<file path="src/rtl/button_event_decoder.sv">
// button_event_decoder
// Turns a debounced, active-low button level into one-cycle press, release,
// long-press and auto-repeat events, plus a held-level flag. All outputs are
// registered. The long and repeat thresholds are run-time inputs.

module button_event_decoder (
  input  logic        i_clk,
  input  logic        i_reset,
  input  logic        i_switch,
  input  logic [31:0] i_long_limit,
  input  logic [31:0] i_repeat_limit,
  output logic        o_press,
  output logic        o_release,
  output logic        o_long,
  output logic        o_repeat,
  output logic        o_held
);

  localparam logic [1:0] ST_IDLE  = 2'd0;
  localparam logic [1:0] ST_PRESS = 2'd1;
  localparam logic [1:0] ST_LONG  = 2'd2;

  logic        prev_q, prev_d;
  logic [1:0]  state_q, state_d;
  logic [31:0] count_q, count_d;
  logic        press_q, press_d;
  logic        release_q, release_d;
  logic        long_q, long_d;
  logic        repeat_q, repeat_d;
  logic        held_q, held_d;

  logic        press_edge;
  logic        release_edge;

  // Edge detection against the previous sample; the button idles high.
  always_comb begin
    press_edge   = prev_q & ~i_switch;
    release_edge = ~prev_q & i_switch;
  end

  // Next-state, counter and event decode. Release wins over long/repeat, and
  // the >= compares let a lowered limit fire on the very next cycle.
  always_comb begin
    prev_d    = i_switch;
    state_d   = state_q;
    count_d   = count_q;
    press_d   = 1'b0;
    release_d = 1'b0;
    long_d    = 1'b0;
    repeat_d  = 1'b0;

    case (state_q)
      ST_IDLE: begin
        count_d = '0;
        if (press_edge) begin
          press_d = 1'b1;
          state_d = ST_PRESS;
        end
      end

      ST_PRESS: begin
        if (release_edge) begin
          release_d = 1'b1;
          count_d   = '0;
          state_d   = ST_IDLE;
        end else if ((i_long_limit != 32'd0) && (count_q >= i_long_limit)) begin
          long_d  = 1'b1;
          count_d = '0;
          state_d = ST_LONG;
        end else if (i_long_limit == 32'd0) begin
          count_d = '0;
        end else begin
          count_d = count_q + 32'd1;
        end
      end

      ST_LONG: begin
        if (release_edge) begin
          release_d = 1'b1;
          count_d   = '0;
          state_d   = ST_IDLE;
        end else if ((i_repeat_limit != 32'd0) && (count_q >= i_repeat_limit)) begin
          repeat_d = 1'b1;
          count_d  = '0;
        end else if (i_repeat_limit != 32'd0) begin
          count_d = count_q + 32'd1;
        end
      end

      default: begin
        count_d = '0;
        state_d = ST_IDLE;
      end
    endcase

    held_d = (state_d != ST_IDLE);
  end

  // State, counter and registered outputs; the previous sample resets high.
  always_ff @(posedge i_clk or negedge i_reset) begin
    if (!i_reset) begin
      prev_q    <= 1'b1;
      state_q   <= ST_IDLE;
      count_q   <= '0;
      press_q   <= 1'b0;
      release_q <= 1'b0;
      long_q    <= 1'b0;
      repeat_q  <= 1'b0;
      held_q    <= 1'b0;
    end else begin
      prev_q    <= prev_d;
      state_q   <= state_d;
      count_q   <= count_d;
      press_q   <= press_d;
      release_q <= release_d;
      long_q    <= long_d;
      repeat_q  <= repeat_d;
      held_q    <= held_d;
    end
  end

  assign o_press   = press_q;
  assign o_release = release_q;
  assign o_long    = long_q;
  assign o_repeat  = repeat_q;
  assign o_held    = held_q;

endmodule

</file>
<file path="config.mk">
export PLATFORM = asap7
export DESIGN_NAME = button_event_decoder
export DESIGN_NICKNAME = d
export VERILOG_FILES = /design/src/rtl/button_event_decoder.sv
export SDC_FILE = /design/constraint.sdc
export NUM_CORES = 1
export LEC_CHECK = 0
export BUFFER_PORTS_ARGS = -buffer_cell BUFx4_ASAP7_75t_R
export CAP_MARGIN = 5
export CORE_ASPECT_RATIO = 1.1
export CORE_MARGIN = 1
export CORE_UTILIZATION = 50
export CORNER = WC
export DETAILED_ROUTE_END_ITERATION = 12
export PLACE_DENSITY = 0.72
export REMOVE_ABC_BUFFERS = 1
export SLEW_MARGIN = 20
export SYNTH_ARGS = -nofsm -noshare
export SYNTH_HDL_FRONTEND = slang
export SYNTH_SLANG_ARGS = --single-unit
</file>
<file path="constraint.sdc">
# times in ps, capacitances in fF
create_clock -name i_clk -period 1310 [get_ports i_clk]
set_input_delay 262 -clock i_clk [delete_from_list [all_inputs] [get_ports i_clk]]
set_output_delay 262 -clock i_clk [all_outputs]
set_load 3 [all_outputs]
</file>
==> results.ini, run 1 <==
[run_status]
status = finished clean

[clock_tree]
cts_setup_buffers = 0
cts_sinks = 40
cts.hold.buffers_added = 0
cts-buffers-inserted = 5
root_buffer = BUFx4
cts_tree = built
cts.clk_slew.worst_paths_ps = 36
clkLatencyLatePin_ps = 83
clock_path_buffers = 2
post_cts_resized = 0
htreeDepth = 2

[detailed_routing]
drt-total-wl_microns = 1730
dr_total_vias = 5821
dr.pass1.iters = 5
drc = 0
wl_per_cell_microns = 2.49
drt-initial-drc-count = 94
antenna_left = 0
routed_via_density = 8.39

[die]
core-area_sq_um = 135
die_area_sq_um = 187
die_x_microns = 13.1
initial_core_util = 0.506
rows = 45
die_height_microns = 14.2
pin_count = 72

[global_routing]
grt_pass1_vias = 5132
grt_busiest_layer = M2
gr-total-overflow = 0
grt_pass1_wl_microns = 2680
grt_max_degree = 48
use_m4 = 0.0141
grtUsageTotal = 0.111
use_m3 = 0.236
grtUsagem2 = 0.260

[final_layout]
layout.nets = 670
area_growth_pct = 12.8
num_antenna_cells = 0
drive_gt1_frac = 0.387
most-common-layout-cells = BUFx4 (76), INVx1 (40), DFFASRHQNx1 (40), TIEHIx1 (40), AND3x1 (33)
final_area_sq_um = 76.8
final_common_cell = BUFx4

[power]
clkPwrFrac = 0.279
internal_power_uw = 38.4
power.sequential.fraction = 0.270
comb_power_share = 0.451
power.density_nw_per_um2 = 838
p_switching_uw = 25.1
p_sw_frac = 0.390
peakVddDrop_v = 0.000505
p_leak_uw = 0.825

[sta]
finalHoldViolations = 0
fin_crit_sh = 0.678
fmax_ghz = 1.13
finalMaxSlewViolations = 0
relSlewSlack = 0.301
setup_viol = 0
tightest_slew_ps = 224
post-route-min-period_ps = 888
grt_setup_unrepaired = no
finalSetupTns_ps = 0
fin_skew_ps = 6.01

[worst_hold_path]
min_path_type = reg -> reg
min_path_cells = 1
min_from = count_q[3]
holdPathEnd = count_q[3]

[setup_path]
reg2reg_from = count_q[15]
crit_family = compound AO/OA/AOI/OAI gates
r2r_setup_slack_ps = 448
cp-start-kind = input pin
cp.buffers_inverters = 1
crit_required_ps = 1382
path_depth = 9
crit_type = in -> reg
worstPathMaxFanout = 23
r2r_cells = 8
crit_path_cell_trace = BUFx4 > XNOR2x2 > OR5x1 > OR5x1 > OA211x2 > OA211x2 > NAND2x1 > AO21x1 > OAI22x1
r2r_end = count_q[11]
max_stage_delay_ps = 139
crit_slowest_cell = AO21x1
crit_arrival_ps = 960
worstSetupEndpointType = flip-flop

[placement]
dp_hpwl_microns = 1310
place_area_sq_um = 75.9
io_buffers = 71
gp_congestion = 0.574

[yosys]
yosysTopAreaCell = DFFASRHQNx1
yosysUniqueCellTypes = 42
syn_area_sq_um = 68.1
synth_area_leaders = DFFASRHQNx1 (22%), XNOR2x2 (5.2%), AOI211x1 (4.4%)
synth-seq-area-share = 0.223
ys_ff_latch = 40
synth_top_area_share = 0.223
yosys_warnings = 1
syn_inst = 532
syn_avg_cell_area_sq_um = 0.128

[job]
drv_cap = 0

-- per-stage QoR --
stage          hold WS [ps]  worst slack (ps)  power (uW)  std cells   util
2_1_floorplan           100               328        37.2        521      -
4_1_cts                 112               435        64.4        694  0.571
3_3_place_gp            109               355        46.2        686  0.565
6_report                114               422        64.3        694  0.571
5_1_grt                 116               412        66.8        694  0.571
3_5_place_dp            112               344        46.6        686  0.565
-- how the worst max path moves through the flow --
stage / slack (ps) / start / to
after detailed placement: 344 / i_long_limit[15] / count_q[28]
after CTS: 435 / i_long_limit[15] / count_q[28]
after global routing: 412 / i_long_limit[15] / count_q[11]
after floorplan: 328 / i_repeat_limit[15] / count_q[2]
after global placement: 355 / i_long_limit[15] / count_q[28]
final: 422 / i_long_limit[15] / count_q[11]
-- synth_stat cells, drive strengths merged --
master	count
BUF	50
DFFASRHQN	40
INV	40
AND3	33
OR4	33
OR2	25
AND2	22
OR3	22
XNOR2	22
OA211	21
AO21	20
NOR2	20
OAI22	20
AOI211	17
AO32	14
AOI21	13
NAND2	13
OA22	11
OR5	11
XOR2	11
OA21	10
MAJ	9
AND4	8
AO211	8
AO22	8
AND5	7
OAI21	6
AO221	5
AOI221	4
OA222	3
AOI22	2
AO222	1
NOR3	1
OA31	1
TIEHI	1
-- kinds of logic (layout without fill, tap and decap cells) --
family,count (synthesis),count (layout),synth area share
and+or+nand+nor,195,195,0.270
DFF,40,40,0.223
adders and majority gates,9,9,0.0173
other,1,40,0.000643
AOI/OAI and AO/OA,164,164,0.327
buffers and inverters,90,123,0.0844
xor gates and xnor gates,33,33,0.0777
-- power by group through the flow --
stage | Sequential, uW | Clock, uW | Combinational, uW
2_1_floorplan | 18.4 | 0 | 18.7
3_3_place_gp | 17.8 | 0 | 28.4
3_5_place_dp | 17.9 | 0 | 28.8
4_1_cts | 17.3 | 18.2 | 28.9
5_1_grt | 17.4 | 19.1 | 30.3
6_report | 17.4 | 17.9 | 29.0
-- per-layer routing --
layer  up-vias  part of all wire  wire length [microns]
M3         401              0.51                    877
M5           0             0.023                     39
M4          32             0.084                    145
M7           -                 0                      0
M1        2117                 -                      -
M6           0                 0                      0
M2        3271              0.39                    668
-- cell type report --
| cell class | instances | area (sq um) |
|---|---|---|
| fillers | 747 | 57.7 |
| multi-input cells | 401 | 47.1 |
| flip-flops and latches | 40 | 15.2 |
| repair buffers | 75 | 7.54 |
| well taps | 90 | 2.62 |
| inverters | 40 | 1.75 |
| tie cells | 40 | 1.75 |
| clock buffers | 7 | 0.758 |
| clock inverters | 1 | 0.0875 |
-- sequential cells by signal, summed over array words and instances, names as in the netlist --
signal	flops
state_q	2
prev_q	1
o_long	1
o_press	1
o_repeat	1
count_q	32
o_held	1
o_release	1
(Power assumes the default switching activity.)
==> inputs of run 2 (changes only) <==
Settings changed: PLACE_DENSITY 0.72 to 0.75.
Clock period 1310 ps to 793 ps, I/O delays scaled along.
==> results.ini, run 2 (synthesis results as in run 1) <==
[final_layout]
instances_no_fill = 709  ; was 694
final_area_sq_um = 77.9  ; was 76.8 sq um
most-common-layout-cells = BUFx4 (76), INVx1 (40), DFFASRHQNx1 (40), TIEHIx1 (40), AND3x1 (33)  ; unchanged
final_common_cell = BUFx4  ; unchanged
drive_gt1_frac = 0.402  ; was 0.387
layout.nets = 686  ; was 670
num_antenna_cells = 0  ; unchanged
reg_top3 = count_q: 32 flops, state_q: 2 flops  ; unchanged
largest_reg_flops = 32  ; unchanged
area_growth_pct = 14.5  ; was 12.8%
largest-register = count_q  ; unchanged
fin_util = 0.579  ; was 0.571

[setup_path]
crit_required_ps = 865  ; was 1382 ps
worstPathMaxFanout = 12  ; was 23
max_stage_delay_ps = 161  ; was 139 ps
crit_arrival_ps = 776  ; was 960 ps
worstSetupEndpointType = flip-flop  ; unchanged
crit_slowest_cell = DFFASRHQNx1  ; was AO21x1
crit_path_cell_trace = AND2x2 > OR5x1 > OR5x1 > OA211x2 > OA211x2 > NAND2x1 > AO21x1 > BUFx2 > OAI22x1  ; was BUFx4 > XNOR2x2 > OR5x1 > OR5x1 > OA211x2 > OA211x2 > NAND2x1 > AO21x1 > OAI22x1
crit_type = reg -> reg  ; was in -> reg
cp-start-kind = flip-flop  ; was input pin

[sta]
post-route-min-period_ps = 705
finalMaxSlewViolations = 0  ; unchanged
finalHoldViolations = 0  ; unchanged
fmax_ghz = 1.42
fin_skew_ps = 4.88  ; was 6.01 ps
tightest_slew_ps = 199  ; was 224 ps
relSlewSlack = 0.378  ; was 0.301
finalSetupTns_ps = 0  ; unchanged
setup_viol = 0  ; unchanged
grt_setup_unrepaired = no  ; unchanged
fin_crit_sh = 0.889

[detailed_routing]
routed_via_density = 8.23  ; was 8.39
dr.pass1.iters = 4  ; was 5
antenna_left = 0  ; unchanged
dr_total_vias = 5835  ; was 5821
drt-total-wl_microns = 1730  ; about the same
drc = 0  ; unchanged
wl_per_cell_microns = 2.44  ; was 2.49 microns
drt-initial-drc-count = 129  ; was 94

[clock_tree]
clock_path_buffers = 2  ; unchanged
htreeDepth = 2  ; unchanged
cts_setup_buffers = 0  ; unchanged
cts.hold.buffers_added = 0  ; unchanged
cts.clk_slew.worst_paths_ps = 34  ; was 36 ps
post_cts_resized = 0  ; unchanged
cts_tree = built  ; unchanged
cts-buffers-inserted = 5  ; unchanged
root_buffer = BUFx4  ; unchanged
clkLatencyLatePin_ps = 82  ; was 83 ps
cts_sinks = 40  ; unchanged

[die]
rows = 45  ; unchanged
die_x_microns = 13.1  ; unchanged
core-area_sq_um = 135  ; unchanged
initial_core_util = 0.506  ; unchanged
die_area_sq_um = 187  ; unchanged
die_height_microns = 14.2  ; unchanged
pin_count = 72  ; unchanged

[global_routing]
grt_pass1_wl_microns = 2710  ; was 2680 microns
grt_pass1_vias = 5193  ; was 5132
grt_max_degree = 41  ; was 48
gr-total-overflow = 0  ; unchanged
grtUsageTotal = 0.112  ; was 0.111

[power]
p_leak_uw = 0.848  ; was 0.825 uW
power.density_nw_per_um2 = 1360  ; was 838 nW/um^2
peakVddDrop_v = 0.000777  ; was 0.000505 V

[placement]
dp_hpwl_microns = 1350  ; was 1310 microns
placed_cells = 702  ; was 686
place_area_sq_um = 77.1  ; was 75.9 sq um
io_buffers = 71  ; unchanged
gp_congestion = 0.569  ; was 0.574

[worst_hold_path]
min_path_type = in -> reg  ; was reg -> reg

[job]
drv_cap = 0  ; unchanged

[run_status]
status = finished clean  ; unchanged

[run 2: changes by cell type in the layout (fill, tap and decap cells not counted)]
cell    change
INVx4       -1
BUFx10      +1
BUFx8       -1
BUFx2      +14
BUFx3       +2
[run 2: per-stage QoR]
step | hold slack [ps] | setup slack (ps) | total power [uW]
after global routing | 88.1 | 74.4 | 110
after global placement | 102 | 66.7 | 76.8
after floorplan | 100 | -85.8 | 61.0
final | 93.3 | 88.3 | 106
after detailed placement | 106 | 60.2 | 77.5
after CTS | 91.6 | 93.2 | 106
[run 2: final timing paths]
path	start	endpoint	slack, ps	depth (start not counted)
setup / recovery	count_q[13]	count_q[11]	88	9
hold / removal	i_switch	prev_q	93	1
setup reg to reg	count_q[13]	count_q[11]	88	9
hold reg to reg	count_q[7]	count_q[7]	107	1
max in group asynchronous	i_reset	prev_q	604	1
min in group asynchronous	i_reset	count_q[7]	99	1
[run 2: worst max-delay path: cells and delay by family, from the launching register on]
kind	cells	cell delay (ps)
buf+inv	1	68
flops	1	161
compound gates	4	194
simple gates	4	266
[run 2: layer usage]
metal,global-route usage,share of wire,up-vias,routed length [microns]
M5,0.0228,0.023,0,40
M1,-,-,2148,-
M3,0.247,0.52,424,909
M7,0,0,-,0
M6,0,0,0,0
M2,0.249,0.35,3225,613
M4,0.0166,0.098,38,170
[run 2: final cells by class]
type | instances | area, sq um
fillers | 738 | 56.6
multi-input cells | 401 | 47.1
flip-flops and latches | 40 | 15.2
repair buffers | 91 | 8.73
well taps | 90 | 2.62
inverters | 40 | 1.75
tie cells | 40 | 1.75
clock buffers | 7 | 0.787
[run 2: power breakdown]
group	switching (uW)	total (uW)	internal [uW]
sequential	0.434	28.1	27.5
clock	14.9	29.0	14.0
combinational	25.5	49.2	22.9
==> inputs of run 3 (changes only) <==
Settings changed: CAP_MARGIN 5 to 10, GPL_TIMING_DRIVEN set to 0.
==> results.ini, run 3 (synthesis results as in run 1) <==
[setup_path]
cp-start-kind = flip-flop  ; unchanged
r2r_setup_slack_ps = 27  ; was 88 ps
r2r_cells = 8  ; was 9
crit_slowest_cell = DFFASRHQNx1  ; unchanged
crit_required_ps = 868  ; was 865 ps
crit_type = reg -> reg  ; unchanged
r2r_end = count_q[28]  ; was count_q[11]
reg2reg_from = count_q[15]  ; was count_q[13]
startpoint = count_q[15]  ; was count_q[13]
max_stage_delay_ps = 151  ; was 161 ps
worstSetupEndpointType = flip-flop  ; unchanged
crit_arrival_ps = 841  ; was 776 ps
worstSetupEndpoint = count_q[28]  ; was count_q[11]
crit_path_cell_trace = XNOR2x2 > OR5x1 > OR5x1 > OA211x2 > OA211x2 > NAND2x2 > AO21x2 > OAI22x1  ; was AND2x2 > OR5x1 > OR5x1 > OA211x2 > OA211x2 > NAND2x1 > AO21x1 > BUFx2 > OAI22x1
worstPathMaxFanout = 23  ; was 12

[die]
pin_count = 72  ; unchanged
initial_core_util = 0.506  ; unchanged
die_height_microns = 14.2  ; unchanged
core-area_sq_um = 135  ; unchanged
die_area_sq_um = 187  ; unchanged
die_x_microns = 13.1  ; unchanged
rows = 45  ; unchanged

[global_routing]
gr-total-overflow = 0  ; unchanged
grt_pass1_vias = 5221  ; was 5193
grt_max_degree = 41  ; unchanged
grt_pass1_wl_microns = 2630  ; was 2710 microns
grtUsageTotal = 0.108  ; was 0.112

[clock_tree]
cts.hold.buffers_added = 0  ; unchanged
root_buffer = BUFx4  ; unchanged
cts_tree = built  ; unchanged
clock_path_buffers = 2  ; unchanged
cts.clk_slew.worst_paths_ps = 37  ; was 34 ps
cts_setup_buffers = 0  ; unchanged
htreeDepth = 2  ; unchanged
clkLatencyLatePin_ps = 82  ; about the same
cts_sinks = 40  ; unchanged
cts-buffers-inserted = 5  ; unchanged

[final_layout]
instances_no_fill = 701  ; was 709
most-common-layout-cells = BUFx4 (76), DFFASRHQNx1 (40), TIEHIx1 (40), INVx1 (39), AND3x1 (33)  ; was BUFx4 (76), INVx1 (40), DFFASRHQNx1 (40), TIEHIx1 (40), AND3x1 (33)
drive_gt1_frac = 0.399  ; was 0.402
reg_top3 = count_q: 32 flops, state_q: 2 flops  ; unchanged
num_antenna_cells = 0  ; unchanged
largest_reg_flops = 32  ; unchanged
largest-register = count_q  ; unchanged
layout.nets = 677  ; was 686
final_area_sq_um = 77.8  ; was 77.9 sq um
area_growth_pct = 14.2  ; was 14.5%
final_common_cell = BUFx4  ; unchanged

[job]
drv_cap = 0  ; unchanged

[power]
p_switching_uw = 41.9  ; was 40.8 uW
clkPwrFrac = 0.278  ; was 0.273
peakVddDrop_v = 0.000891  ; was 0.000777 V
power.density_nw_per_um2 = 1390  ; was 1360 nW/um^2
internal_power_uw = 65.6  ; was 64.5 uW
p_leak_uw = 0.854  ; was 0.848 uW
power.sequential.fraction = 0.269  ; was 0.264
p_sw_frac = 0.387  ; was 0.385
comb_power_share = 0.453  ; was 0.463

[sta]
finalMaxSlewViolations = 0  ; unchanged
fmax_ghz = 1.31  ; was 1.42 GHz
post-route-min-period_ps = 766  ; was 705 ps
relSlewSlack = 0.375  ; was 0.378
setup_viol = 0  ; unchanged
tightest_slew_ps = 200  ; was 199 ps
finalHoldViolations = 0  ; unchanged
timing.hold.ws_ps = 92.0  ; was 93.3 ps
finalSetupTns_ps = 0  ; unchanged
fin_crit_sh = 0.966  ; was 0.889
grt_setup_unrepaired = no  ; unchanged
fin_skew_ps = 6.58  ; was 4.88 ps

[detailed_routing]
drc = 0  ; unchanged
drt-total-wl_microns = 1690  ; was 1730 microns
wl_m2_microns = 609  ; was 613 microns
dr_total_vias = 5797  ; was 5835
wl_per_cell_microns = 2.41  ; was 2.44 microns
drt-initial-drc-count = 104  ; was 129
antenna_left = 0  ; unchanged
routed_via_density = 8.27  ; was 8.23
wl_m4_microns = 165  ; was 170 microns
dr.pass1.iters = 4  ; unchanged
wl_m3_microns = 872  ; was 909 microns

[placement]
io_buffers = 71  ; unchanged
place_area_sq_um = 76.8  ; was 77.1 sq um
gp_congestion = 0.560  ; was 0.569
placed_cells = 693  ; was 702
dp_hpwl_microns = 1290  ; was 1350 microns

[run_status]
status = finished clean  ; unchanged

[worst_hold_path]
min_path_type = in -> reg  ; unchanged

## run 3: changes by cell type in the layout (fill, tap and decap cells not counted), sizes merged
| cell | before | now |
|---|---|---|
| INV | 40 | 41 |
| BUF | 98 | 89 |
## run 3: worst max-delay path, delay by kind of cell (launching register included)
family | cells | cell delay [ps]
AO/OA/AOI/OAI | 4 | 276
XOR/XNOR | 1 | 82
flip-flops | 1 | 151
AND/OR/NAND/NOR | 3 | 240
## run 3: routing by layer
metal,vias up,GRT usage,share of wire
M7,-,0,0
M6,0,0,0
M5,0,0.0230,0.024
M4,37,0.0160,0.098
M3,419,0.238,0.52
M2,3210,0.243,0.36
M1,2131,-,-
## run 3: timing repair
item	CTS	global route
gates resized for setup	2	0
hold endpoints to repair	0	0
setup endpoints to repair	11	0
## run 3: metrics by stage
step	utilization	total power, uW	setup slack [ps]
after global placement	0.562	77.0	-287
after global routing	0.578	112	8.78
after detailed placement	0.571	78.3	-86.5
after floorplan	-	61.0	-85.8
after CTS	0.578	108	27.1
final	0.578	108	27.3
## run 3: power groups by stage
stage	clock (uW)	sequential (uW)	combinational, uW
finish	30.2	29.1	49.1
global route	31.7	29.2	51.2
CTS	30.5	29.1	48.7
detailed placement	0	30.0	48.3
global placement	0	31.0	46.0
floorplan	0	30.4	30.6
## run 3: worst min-delay path by stage
stage	from	endpoint	slack, ps	depth (start not counted)
CTS	i_switch	prev_q	90	1
detailed placement	count_q[2]	count_q[2]	110	1
global route	i_switch	prev_q	87	1
global placement	count_q[2]	count_q[2]	107	1
finish	i_switch	prev_q	92	1
floorplan	count_q[2]	count_q[2]	100	1
## run 3: cell type report
class                           instances  area [sq um]
Multi-Input combinational cell        401          47.2
Tie cell                               40          1.75
Inverter                               40          1.76
Tap cell                               90          2.62
Timing Repair Buffer                   82          8.41
Clock inverter                          1        0.0729
Fill cell                             698          56.7
Sequential cell                        40          15.2
Clock buffer                            7         0.787
